`config.mk`:
```
export PLATFORM = ihp-sg13g2
export DESIGN_NAME = imem_loader
export DESIGN_NICKNAME = d
export VERILOG_FILES = /design/src/rtl/imem_loader.sv
export SDC_FILE = /design/constraint.sdc
export NUM_CORES = 1
export LEC_CHECK = 0
export BUFFER_PORTS_ARGS = -buffer_cell sg13g2_buf_2
export CELL_PAD_IN_SITES_DETAIL_PLACEMENT = 0
export CELL_PAD_IN_SITES_GLOBAL_PLACEMENT = 1
export CORE_MARGIN = 30
export CORE_UTILIZATION = 30
export CTS_CLUSTER_SIZE = 5
export DETAILED_ROUTE_END_ITERATION = 12
export PLACE_DENSITY = 0.65
export SYNTH_ARGS = -nofsm -noshare
export SYNTH_HDL_FRONTEND = slang
export SYNTH_SLANG_ARGS = --single-unit
```
`constraint.sdc`:
```
create_clock -name CLK -period 1.83 [get_ports CLK]
set_input_delay 0.0915 -clock CLK [delete_from_list [all_inputs] [get_ports CLK]]
set_output_delay 0.0915 -clock CLK [all_outputs]
set_load 0.01 [all_outputs]
```
`src/rtl/imem_loader.sv`:
```
// imem_loader: boot-time byte-stream loader for the MIPS instruction memory.
// Assembles big-endian words from a valid/ready byte stream, writes them to
// the IM word array, verifies an XOR checksum and releases cpu_hold on success.
module imem_loader #(
    parameter int unsigned ADDR_W = 7,
    parameter int unsigned DEPTH  = 128
) (
    input  logic              CLK,
    input  logic              RST,
    input  logic              start,
    input  logic              byte_valid,
    input  logic [7:0]        byte_data,
    output logic              byte_ready,
    output logic              im_we,
    output logic [ADDR_W-1:0] im_addr,
    output logic [31:0]       im_wdata,
    output logic              cpu_hold,
    output logic              done,
    output logic              error
);

    localparam int unsigned CNT_W     = ADDR_W + 1;
    localparam int unsigned LEN_W     = 16;
    localparam logic [LEN_W-1:0] DEPTH_LEN = LEN_W'(DEPTH);

    typedef enum logic [2:0] {
        IDLE,
        HDR_HI,
        HDR_LO,
        DATA,
        CHK,
        DONE,
        ERR
    } state_e;

    state_e             state, stateNext;
    logic [LEN_W-1:0]   lenWords, lenNext;
    logic [1:0]         byteCnt, byteCntNext;
    logic [CNT_W-1:0]   wordCnt, wordCntNext;
    logic [7:0]         xorAcc, xorNext;
    logic [23:0]        wordBuf, bufNext;
    logic               weNext;
    logic [ADDR_W-1:0]  addrNext;
    logic [31:0]        wdataNext;
    logic               readyNext, holdNext, doneNext, errorNext;
    logic               handshake;

    // Next-state, datapath and registered-output next values
    always_comb begin
        stateNext   = state;
        lenNext     = lenWords;
        byteCntNext = byteCnt;
        wordCntNext = wordCnt;
        xorNext     = xorAcc;
        bufNext     = wordBuf;
        weNext      = 1'b0;
        addrNext    = im_addr;
        wdataNext   = im_wdata;
        handshake   = byte_valid && byte_ready;

        if (start) begin
            // Restart from any state; a byte arriving with start is dropped.
            stateNext   = HDR_HI;
            lenNext     = '0;
            byteCntNext = '0;
            wordCntNext = '0;
            xorNext     = '0;
            bufNext     = '0;
        end else begin
            case (state)
                HDR_HI: begin
                    if (handshake) begin
                        lenNext   = {byte_data, 8'h00};
                        stateNext = HDR_LO;
                    end
                end
                HDR_LO: begin
                    if (handshake) begin
                        lenNext = {lenWords[15:8], byte_data};
                        if (lenNext == '0 || lenNext > DEPTH_LEN) begin
                            stateNext = ERR;
                        end else begin
                            stateNext = DATA;
                        end
                    end
                end
                DATA: begin
                    if (handshake) begin
                        xorNext     = xorAcc ^ byte_data;
                        byteCntNext = byteCnt + 2'd1;
                        if (byteCnt == 2'd3) begin
                            weNext      = 1'b1;
                            addrNext    = wordCnt[ADDR_W-1:0];
                            wdataNext   = {wordBuf, byte_data};
                            wordCntNext = wordCnt + CNT_W'(1);
                            if (LEN_W'(wordCnt) + LEN_W'(1) == lenWords) begin
                                stateNext = CHK;
                            end
                        end else begin
                            bufNext = {wordBuf[15:0], byte_data};
                        end
                    end
                end
                CHK: begin
                    if (handshake) begin
                        stateNext = (byte_data == xorAcc) ? DONE : ERR;
                    end
                end
                default: begin
                    stateNext = state;
                end
            endcase
        end

        readyNext = (stateNext == HDR_HI) || (stateNext == HDR_LO) ||
                    (stateNext == DATA)   || (stateNext == CHK);
        holdNext  = (stateNext != DONE);
        doneNext  = (stateNext == DONE);
        errorNext = (stateNext == ERR);
    end

    // State, datapath and output registers with synchronous reset
    always_ff @(posedge CLK) begin
        if (RST) begin
            state      <= IDLE;
            lenWords   <= '0;
            byteCnt    <= '0;
            wordCnt    <= '0;
            xorAcc     <= '0;
            wordBuf    <= '0;
            byte_ready <= 1'b0;
            im_we      <= 1'b0;
            im_addr    <= '0;
            im_wdata   <= '0;
            cpu_hold   <= 1'b1;
            done       <= 1'b0;
            error      <= 1'b0;
        end else begin
            state      <= stateNext;
            lenWords   <= lenNext;
            byteCnt    <= byteCntNext;
            wordCnt    <= wordCntNext;
            xorAcc     <= xorNext;
            wordBuf    <= bufNext;
            byte_ready <= readyNext;
            im_we      <= weNext;
            im_addr    <= addrNext;
            im_wdata   <= wdataNext;
            cpu_hold   <= holdNext;
            done       <= doneNext;
            error      <= errorNext;
        end
    end

endmodule
```
# After elaboration in Yosys (flattened, before gate mapping)
# Cells that the tools add are included.
# classes
addsub,3
multipliers,0
div_mod_pow,0
magnitude_cmp,1
eq_ne,16
n_shift,0
muxes,14
n_bitwise,6
n_reduce_logical,15
# ops
op,n
one-hot mux 16 bit (2 select lines),1
2-to-1 mux 3 bit,8
equality test 9 x 16 -> 1 bit,1
greater-than comparator 16 x 8 -> 1 bit (second input constant),1
zero test 16 bit,1
2-to-1 mux 16 bit,1
equality test 3 x 2 -> 1 bit (second input constant),4
equality test 3 bit (second input constant),4
one-hot mux 3 bit (4 select lines),1
AND reduction 3 bit,4
adder 8 x 1 -> 9 bit (second input constant),1
adder 8 x 1 -> 8 bit (second input constant),1
equality test 8 bit,1
2-to-1 mux 8 bit,1
bitwise XOR 8 bit,1
equality test 3 x 1 -> 1 bit (second input constant),2
inverter 1 bit,5
logical OR 1 bit,4
!= test 2 bit (second input constant),2
AND reduction 4 bit,1
OR reduction 4 bit,1
!= test 3 bit (second input constant),1
adder 2 x 1 -> 2 bit (second input constant),1
equality test 2 bit (second input constant),1
6 further kinds,6
# totals
ff_bits,105
latchBits,0
ramBits,0
romBits,0
output_inout_bits,44
word_cells,69
n_memories,0

# Logic depth before layout (Yosys ltp)
# Gate-level depths: netlist (run 1).
# depth
word_depth,11
mapped_depth,11
ltp_nobuf,8

# Worst setup path after synthesis (run 1)
# Ideal clock, no wire load.
# synth_timing
path_kind,register to register
start,register wordCnt[0]
end,register byte_ready
setup_ns,0.126
arrival_time_ns,1.523
required_ns,1.704
path_slack_ns,0.181
stages_incl_launch_ff,11
n_path_buf,2
path_cell_list,dfrbpq_1 -> buf_16 -> and4_1 -> buf_8 -> nand4_1 -> xnor2_1 -> or3_1 -> a221oi_1 -> a21oi_2 -> xor2_1 -> a21oi_1
# synth_via
elab_chain_len,11
# synth_rtl
element,line_no,text
start: declaration,39,"logic [CNT_W-1:0] wordCnt, wordCntNext;"
start signal: assignment,142,wordCnt <= wordCntNext;
adder 8 x 1 -> 9 bit *,96,if (LEN_W'(wordCnt) + LEN_W'(1) == lenWords) begin
equality test 9 x 16 -> 1 bit *,96,
2-to-1 mux 3 bit *,96,
2-to-1 mux 3 bit *,91,if (byteCnt == 2'd3) begin
2-to-1 mux 3 bit *,88,if (handshake) begin
one-hot mux 3 bit (4 select lines) *,70,case (state)
2-to-1 mux 3 bit *,61,if (start) begin
equality test 3 x 1 -> 1 bit / equality test 3 x 2 -> 1 bit (equally long branches),115,readyNext = (stateNext == HDR_HI) || (stateNext == HDR_LO) ||
logical OR 1 bit (2 in series),115,
logical OR 1 bit *,116,(stateNext == DATA) || (stateNext == CHK);
end signal: assignment,145,byte_ready <= readyNext;
end: declaration,13,"output logic byte_ready,"
# Mark *: on every way between the ends. The rest lies on a longest branch, timed or not.
# A chain may end at the register's enable or synchronous reset.

# Worst setup path after layout (run 1)
# layout_timing
start,register wordCnt[1]
end,register done
# layout_via
elab_chain_len,8
# layout_rtl
element,line_no,text
adder 8 x 1 -> 9 bit,96,
equality test 9 x 16 -> 1 bit,96,
2-to-1 mux 3 bit,96,
2-to-1 mux 3 bit,91,
2-to-1 mux 3 bit,88,
one-hot mux 3 bit (4 select lines),70,
2-to-1 mux 3 bit,61,
equality test 3 bit,118,doneNext = (stateNext == DONE);
end signal: assignment,150,done <= doneNext;
end: declaration,18,"output logic done,"
# No other way between the ends.

==> results of run 1 <==
placed cells by master, fill, tap and decap left out, types with 12 or more instances in the layout:
master    instances
buf_1            43
tiehi           105
inv_1            12
nand2_1         164
dfrbpq_1        105
xor2_1           14
buf_16           16
a21oi_1          83
xnor2_1          21
nor2_1           28
nand3_1          19
buf_2            59
cell type report:
cell class,instances,share of cell area (%)
Clock buffer,17,6.755
Sequential cell,105,46.37
Inverter,5,0.2453
Timing Repair Buffer,104,7.916
Tie cell,105,6.870
Clock inverter,7,0.3435
Multi-Input combinational cell,389,31.50
through the flow:
step / std cells / setup WS [ns] / utilization [%] / total power [mW]
2_1_floorplan: 653 / 0.1812 / - / 3.220
3_3_place_gp: 705 / 0.1539 / 33.99 / 3.253
3_5_place_dp: 705 / 0.09349 / 33.99 / 3.253
4_1_cts: 730 / 0.08734 / 36.65 / 5.276
5_1_grt: 732 / 0.03655 / 36.72 / 5.371
6_report: 732 / 0.1832 / 36.72 / 5.235
critical path, cell delays in order (launching register included):
cell and delay (ns):
dfrbpq_1 0.24, and4_1 0.20, nand4_1 0.13, buf_2 0.12, xnor2_1 0.10, or3_1 0.14, a221oi_1 0.14, buf_1 0.15
a21oi_2 0.10, nor2_2 0.08, and3_1 0.13
final timing paths:
path | endpoint | cells past startpoint | slack (ns)
worst max-delay path | done | 10 | 0.18
worst min-delay path | im_wdata[4] | 3 | 0.04
worst max register to register | done | 10 | 0.18
worst min register to register | im_wdata[25] | 2 | 0.29
per-layer routing:
| metal | track usage (%) | up-vias | share of wire, % |
|---|---|---|---|
| Metal1 | - | 2137 | - |
| Metal4 | 0 | 0 | 0.69 |
| Metal3 | 7.400 | 32 | 47 |
| Metal2 | 10.27 | 1674 | 52 |
| Metal5 | 0 | - | 0 |
power by group through the flow:
stage | clock (mW) | sequential [mW] | combinational (mW)
floorplan | 0 | 3.14 | 0.0806
finish | 2.01 | 3.11 | 0.116
global placement | 0 | 3.14 | 0.112
detailed placement | 0 | 3.14 | 0.112
global route | 2.13 | 3.11 | 0.133
CTS | 2.05 | 3.11 | 0.114
timing repair:
| action | CTS | global route |
|---|---|---|
| endpoints found under the setup margin | 0 | 3 |
| setup buffers | 0 | 2 |
| endpoints found under the hold margin | 2 | 0 |
| resized for setup | 0 | 1 |
| hold buffers | 1 | 0 |
flip-flops by register name, indices dropped and copies added, names as in the netlist:
register / flops
wordCnt: 8
state: 3
done: 1
byte_ready: 1
im_addr: 7
byteCnt: 2
im_wdata: 32
error: 1
wordBuf: 24
cpu_hold: 1
lenWords: 16
xorAcc: 8
im_we: 1
cells by family after synthesis:
family / Yosys count / share of synthesized area, %
simple gates: 255 / 22.15
xor+xnor: 35 / 5.578
compound gates: 95 / 9.761
flops: 105 / 56.47
other cells: 1 / 0.07968
buf+inv: 54 / 5.120
mux: 4 / 0.8367
==> out/metrics.yaml, run 1 <==
synthCells: 549
multi_input_area_um2: 3495
ant_nets: 0
design_area_um2: 11090
crit_required_ns: 2.02
worst_slew_pin_slew_ns: 0.3264
areaGrowthSynthToFinish_pct: 21.79
core_region_area_um2: 30210
grt_pass1_wl_um: 27180
synth_seq_cells: 105
wl_metal2_um: 9014
nets: 739
rsz0062_at_grt: "false"
tap_cells: 0
place_congestion: 0.5207
critPathLaunchType: "flop"
ctsHtreeMaxLevel: 4
start_util_pct: 30.15
seqCellArea_um2: 5144
cts_made_buffers: 17
antenna_found_initial: 0
firstDrtPassIters: 4
hpwl_um: 13640
insertion_delay_ns: 0.30
track_usage_pct: 4.351
startpoint: "wordCnt[1]"
period_needed_ns: 1.647
clkTransAtPathRegs_ns: 0.03
min_from: "byte_data[4]"
fp.dieW_um: 234.2
crit_fanout: 5
via_count: 3843
ys_top_cells_by_area: "dfrbpq_1 56%, nand2_1 13%, a21oi_1 8.3%"
arrival_ns: 1.83
relSlewSlack_pct: 86.98
fmax_mhz: 607.2
p_clk_share_pct: 38.4
p_per_area_nw_per_um2: 471.9
synth_seq_area_share_pct: 56.47
ys.warnings.count: 1
crit_type: "reg -> reg"
yosysMostFrequentCell: "nand2_1"
dieArea_um2: 54870
root_buffer: "buf_8"
synth_top_area_share_pct: 56.47
wl_metal4_um: 120
ios: 56
cts_sinks: 105
cap_violations: 0
p_sw_mw: 0.7758
ys.flop_type: "dfrbpq_1"
drc: 0
wl_per_cell_um: 23.70
ys_top_cells_by_count: "164 x nand2_1, 105 x dfrbpq_1, 83 x a21oi_1, 42 x buf_1, 28 x nor2_1"
pwr-share-comb_pct: 2.2
synth_cell_types: 33
num_antenna_cells: 0
std_cell_rows: 46
fin_tns_setup_ns: 0
grt_max_degree: 17
routed_wl_um: 17350
setup-violations-final: 0
die_h_um: 234.2
seqPwrFrac_pct: 59.4
yosys.area.top_type: "dfrbpq_1"
finalCritPeriodShare_pct: 89.99
p_sw_share_pct: 14.82
fill_cells: 1972
cts_tree: "done"
status: "complete, but fails checks"
violations: "max-fanout violations"
vdd.ir_drop.worst_uv: 18130
slew_viol_final: 0
via_per_inst: 5.250
grt_pass1_vias: 4163
overflow: 0
netlist_area_um2: 9108
fin_hold_ws_ns: 0.03858
fanout_violations: 1
power.internal_mw: 4.458
hold_viol: 0
drtIter0Drc: 147
worst_setup_path_end_kind: "flop"
dr_wl_metal3_um: 8213
hp-class: "in -> reg"
portBuffers: 55
r2r-start: "wordCnt[1]"
place_area_um2: 10270
skew_ns: 0.003670
drive_gt1_share_pct: 11.34
postSynthAreaPerCell_um2: 16.59
power.leakage_nw: 1230
clockBufferDepth: 2
Power figures use the tool's default switching activity.
==> run 2, diff against run 1 <==
Settings changed: CORE_ASPECT_RATIO set to 0.75.
==> run 2 against run 1 <==
The flow still finishes with violations (max-fanout violations). Global-route usage about the same. Register-to-register slack worse by 0.02 ns. Utilization rose by 0.79 points. Via count is 0.62% higher. Routed wire length is 3.8% higher. Combinational power is essentially flat. Highest routed layer unchanged.
==> out/metrics.yaml, run 2 (synthesized netlist as in run 1, its figures left out) <==
cts_made_buffers: 17  # unchanged
fin_hold_ws_ns: 0.03137  # was 0.03858 ns
drc: 0  # unchanged
slew_viol_final: 0  # unchanged
fin_cells: 732  # unchanged
critPathLaunchType: "flop"  # unchanged
setup_ws_ns: 0.1623  # was 0.1832 ns
postCtsSetupBuffers: 0  # unchanged
crit_family: "simple AND/OR/NAND/NOR gates"  # unchanged
fin_util_pct: 37.51  # was 36.72%
worst_setup_path_end_kind: "flop"  # unchanged
via_per_inst: 5.283  # was 5.250
status: "complete, but fails checks"  # unchanged
die_h_um: 210.9  # was 234.2 um
slowest_stage: "dfrbpq_1"  # unchanged
placed_cells: 707  # was 705
grt_max_degree: 17  # unchanged
via_count: 3867  # was 3843
use_metal4_pct: 0.1553  # was 0%
firstDrtPassIters: 4  # unchanged
antenna_found_initial: 0  # unchanged
rsz0062_at_grt: "false"  # unchanged
track_usage_pct: 4.351  # about the same
relSlewSlack_pct: 87.21  # was 86.98%
largest_reg_flops: 32  # unchanged
cts_sinks: 105  # unchanged
vdd.ir_drop.worst_uv: 6731  # was 18130 uV
period_needed_ns: 1.668  # was 1.647 ns
crit_type: "reg -> reg"  # unchanged
cap_violations: 0  # unchanged
crit_chain: "and4_1, buf_1, nand2_1, nor3_1, o21ai_1, a221oi_1, buf_2, nor2_1, nor2b_1, and3_1"  # was and4_1, nand4_1, buf_2, xnor2_1, or3_1, a221oi_1, buf_1, a21oi_2, nor2_2, and3_1
fill_cells: 1905  # was 1972
core_region_area_um2: 29580  # was 30210 um2
place_congestion: 0.5175  # was 0.5207
drive_gt1_share_pct: 11.61  # was 11.34%
finalCritPeriodShare_pct: 91.13  # was 89.99%
ant_nets: 0  # unchanged
pre_cts_ws_ns: 0.1300  # was 0.09349 ns
std_cell_rows: 39  # was 46
start_util_pct: 30.79  # was 30.15%
metal2_usage_pct: 9.180  # was 10.27%
wl_per_cell_um: 24.60  # was 23.70 um
portBuffers: 55  # unchanged
reg.largest.list: "im_wdata: 32 flops, wordBuf: 24 flops, lenWords: 16 flops"  # unchanged
crit_required_ns: 2.01  # was 2.02 ns
clockBufferDepth: 2  # unchanged
design_area_um2: 11100  # was 11090 um2
num_antenna_cells: 0  # unchanged
areaGrowthSynthToFinish_pct: 21.81  # was 21.79%
hold_viol: 0  # unchanged
layout_commonest_cell: "nand2_1"  # unchanged
ios: 56  # unchanged
nets: 739  # unchanged
routed_wl_um: 18010  # was 17350 um
fp.dieW_um: 261.2  # was 234.2 um
fin_tns_setup_ns: 0  # unchanged
grt_pass1_vias: 4209  # was 4163
skew_ns: 0.003758  # was 0.003670 ns
fanout_violations: 1  # unchanged
layout_common_cells: "164 x nand2_1, 105 x dfrbpq_1, 105 x tiehi"  # unchanged
grt_most_used_layer: "Metal2"  # unchanged
worst_slew_pin_slew_ns: 0.3208  # was 0.3264 ns
ctsHtreeMaxLevel: 4  # unchanged
setup-violations-final: 0  # unchanged
crit_fanout: 6  # was 5
metal3_usage_pct: 8.153  # was 7.400%
fmax_mhz: 599.6  # was 607.2 MHz
top_register: "im_wdata"  # unchanged
insertion_delay_ns: 0.30  # about the same
violations: "max-fanout violations"  # unchanged
dieArea_um2: 55090  # was 54870 um2
cts_tree: "done"  # unchanged
drtIter0Drc: 102  # was 147
root_buffer: "buf_8"  # unchanged
clkTransAtPathRegs_ns: 0.03  # about the same
power.leakage_nw: 1192  # was 1230 nW
place_area_um2: 10290  # was 10270 um2
tap_cells: 0  # unchanged
critPathMaxStageDelay_ns: 0.24  # about the same
grt_pass1_wl_um: 27760  # was 27180 um
hpwl_um: 14230  # was 13640 um
path_buf_inv: 2  # unchanged
arrival_ns: 1.84  # was 1.83 ns
hp-class: "in -> reg"  # unchanged
p_per_area_nw_per_um2: 470.7  # was 471.9 nW/um2
p_total_mw: 5.223  # was 5.235 mW
overflow: 0  # unchanged
run 2: metal layers:
layer,vias to the layer above,wire (um),share of wire [%]
Metal5,-,0,0
Metal4,0,288,1.6
Metal3,44,9077,50
Metal2,1697,8639,48
Metal1,2126,-,-
run 2: final cells by class:
class	instances	area [um2]	area share (%)
flip-flops and latches	105	5144	46.36
multi-input cells	389	3491	31.46
repair buffers	104	883.6	7.964
tie cells	105	762.0	6.868
clock buffers	17	749.3	6.754
clock inverters	7	38.10	0.3434
inverters	5	27.22	0.2453
run 2: final timing paths:
path                            depth (start not counted)  slack [ns]        start           to
worst max-delay path                                   10        0.16   wordCnt[2]         done
worst min-delay path                                    3        0.03        start   byte_ready
worst max register to register                         10        0.16   wordCnt[2]         done
worst min register to register                          2        0.30  wordBuf[21]  wordBuf[21]
run 2: where the power goes:
part	total, mW	internal [mW]	switching (mW)
sequential	3.11	3.11	0.00363
combinational	0.117	0.0286	0.0887
clock	1.99	1.32	0.673
run 2: tightest hold or removal path: stages:
cell and delay, ns:
buf_2 0.08, inv_1 0.06, a21oi_1 0.06
run 2: what timing repair did:
| item | 4_1_cts | 5_1_grt |
|---|---|---|
| hold buffers | 1 | 0 |
| hold endpoints to repair | 2 | 0 |
| resized for setup | 0 | 1 |
| endpoints found under the setup margin | 0 | 3 |
==> run 3, diff against run 2 <==
Settings changed: REMOVE_ABC_BUFFERS set to 1.
==> run 3 against run 2 <==
Final area grew 0.13%. Final cell count rose by 0.27%. Via count down 0.21%. Maximum frequency down 1.8%. Critical path type unchanged. Worst hold slack better by 0.010 ns. The run still ends with max-fanout violations unresolved. Clock-buffer cell count is the same. Critical endpoint unchanged. First-iteration DRC count grew 12%. Flip-flop and latch count unchanged.
==> out/metrics.yaml, run 3 (synthesized netlist as in run 1, its figures left out) <==
slew_viol_final: 0  # unchanged
reg2reg_slack_ns: 0.13  # was 0.16 ns
clkTransAtPathRegs_ns: 0.03  # about the same
layout_commonest_cell: "nand2_1"  # unchanged
drtIter0Drc: 114  # was 102
nets: 741  # was 739
largest_reg_flops: 32  # unchanged
tap_cells: 0  # unchanged
grt_max_degree: 17  # unchanged
ios: 56  # unchanged
p_sw_share_pct: 14.57  # was 14.65%
core_region_area_um2: 29580  # unchanged
hp-class: "in -> reg"  # unchanged
seqPwrFrac_pct: 59.6  # about the same
skew_ns: 0.004115  # was 0.003758 ns
metal3_usage_pct: 7.178  # was 8.153%
p_per_area_nw_per_um2: 469.7  # was 470.7 nW/um2
use_metal4_pct: 0  # was 0.1553%
cts_sinks: 105  # unchanged
overflow: 0  # unchanged
fill_cells: 1920  # was 1905
ant_nets: 0  # unchanged
grt_most_used_layer: "Metal2"  # unchanged
crit_type: "reg -> reg"  # unchanged
arrival_ns: 1.87  # was 1.84 ns
hold_viol: 0  # unchanged
fmax_mhz: 588.6  # was 599.6 MHz
areaGrowthSynthToFinish_pct: 21.97  # was 21.81%
dieArea_um2: 55090  # unchanged
track_usage_pct: 4.280  # was 4.351%
reg.largest.list: "im_wdata: 32 flops, wordBuf: 24 flops, lenWords: 16 flops"  # unchanged
routed_wl_um: 17620  # was 18010 um
wl_per_cell_um: 24.01  # was 24.60 um
relSlewSlack_pct: 86.82  # was 87.21%
via_count: 3859  # was 3867
crit_fanout: 6  # unchanged
drive_gt1_share_pct: 11.17  # was 11.61%
crit_required_ns: 2.01  # about the same
fin_util_pct: 37.56  # was 37.51%
hpwl_um: 13690  # was 14230 um
design_area_um2: 11110  # was 11100 um2
vdd.ir_drop.worst_uv: 38700  # was 6731 uV
finalCritPeriodShare_pct: 92.83  # was 91.13%
die_h_um: 210.9  # unchanged
start_util_pct: 30.79  # unchanged
fanout_violations: 1  # unchanged
grt_pass1_vias: 4140  # was 4209
p_clk_share_pct: 38.1  # was 38.2%
via_per_inst: 5.257  # was 5.283
ctsHtreeMaxLevel: 4  # unchanged
path_buf_inv: 2  # unchanged
drc: 0  # unchanged
clockBufferDepth: 2  # unchanged
slowest_stage: "dfrbpq_1"  # unchanged
setup-violations-final: 0  # unchanged
worst_setup_path_end_kind: "flop"  # unchanged
place_congestion: 0.4921  # was 0.5175
pwr-share-comb_pct: 2.3  # was 2.2%
power.leakage_nw: 1191  # was 1192 nW
top_register: "im_wdata"  # unchanged
cts_made_buffers: 17  # unchanged
metal2_usage_pct: 10.25  # was 9.180%
antenna_found_initial: 0  # unchanged
rsz0062_at_grt: "false"  # unchanged
power.internal_mw: 4.457  # was 4.456 mW
portBuffers: 55  # unchanged
violations: "max-fanout violations"  # unchanged
std_cell_rows: 39  # unchanged
crit_chain: "and4_1, buf_1, nand2_1, nor3_1, o21ai_1, a221oi_1, buf_2, nor2_1, nor2b_1, and3_1"  # unchanged
crit_family: "simple AND/OR/NAND/NOR gates"  # unchanged
firstDrtPassIters: 4  # unchanged
cap_violations: 0  # unchanged
cts_tree: "done"  # unchanged
critPathLaunchType: "flop"  # unchanged
insertion_delay_ns: 0.29  # was 0.30 ns
place_area_um2: 10290  # unchanged
status: "complete, but fails checks"  # unchanged
p_sw_mw: 0.7606  # was 0.7653 mW
worst_slew_pin_slew_ns: 0.3306  # was 0.3208 ns
critPathMaxStageDelay_ns: 0.24  # about the same
fp.dieW_um: 261.2  # unchanged
layout_common_cells: "164 x nand2_1, 105 x dfrbpq_1, 105 x tiehi"  # unchanged
num_antenna_cells: 0  # unchanged
period_needed_ns: 1.699  # was 1.668 ns
root_buffer: "buf_8"  # unchanged
grt_pass1_wl_um: 27300  # was 27760 um
-- run 3: worst paths after layout --
path / startpoint / to / cells past startpoint
setup / recovery: wordCnt[2] / done / 10
hold / removal: byte_data[0] / wordBuf[0] / 3
setup reg to reg: wordCnt[2] / done / 10
hold reg to reg: wordBuf[18] / im_wdata[26] / 2
-- run 3: cell type report --
type                            count  area, um2  share of cell area (%)
Multi-Input combinational cell    389       3491                   31.42
Clock buffer                       17      749.3                   6.745
Inverter                            5      27.22                  0.2450
Tie cell                          105      762.0                   6.859
Sequential cell                   105       5144                   46.30
Timing Repair Buffer              106      898.1                   8.084
Clock inverter                      7      38.10                  0.3430
-- run 3: worst register-to-register path: stages (launching register included) --
cell and delay, ns:
dfrbpq_1 0.24, and4_1 0.20, buf_1 0.14, nand2_1 0.13, nor3_1 0.14, o21ai_1 0.10, a221oi_1 0.18, buf_2 0.15
nor2_1 0.04, nor2b_1 0.12, and3_1 0.14
-- run 3: layer usage --
| metal | share of wire [%] | vias to the layer above | wire length, um |
|---|---|---|---|
| Metal1 | - | 2132 | - |
| Metal3 | 46 | 33 | 8039 |
| Metal5 | 0 | - | 0 |
| Metal4 | 0.73 | 0 | 128 |
| Metal2 | 54 | 1694 | 9453 |
-- run 3: power by group through the flow --
stage	registers [mW]	logic [mW]	clock network (mW)
detailed placement	3.14	0.114	0
global placement	3.14	0.114	0
CTS	3.11	0.116	2.05
finish	3.11	0.118	1.99
global route	3.11	0.134	2.12
floorplan	3.14	0.0569	0
-- run 3: stage by stage --
stage	TNS [ns]	instances	power [mW]	hold slack [ns]	worst slack (ns)
6_report	0	734	5.218	0.04141	0.1312
2_1_floorplan	-10.90	604	3.197	0.1442	-0.2795
5_1_grt	0	734	5.361	0.03132	0.007078
3_5_place_dp	0	708	3.256	0.2886	0.04356
4_1_cts	0	733	5.273	0.02761	0.02556
3_3_place_gp	0	708	3.254	0.2852	0.1784
-- run 3: timing repair --
action | in CTS | in global routing
gates resized for setup | 0 | 1
endpoints found under the setup margin | 0 | 5
hold endpoints to repair | 3 | 0
hold buffers | 1 | 0
setup buffers | 0 | 1
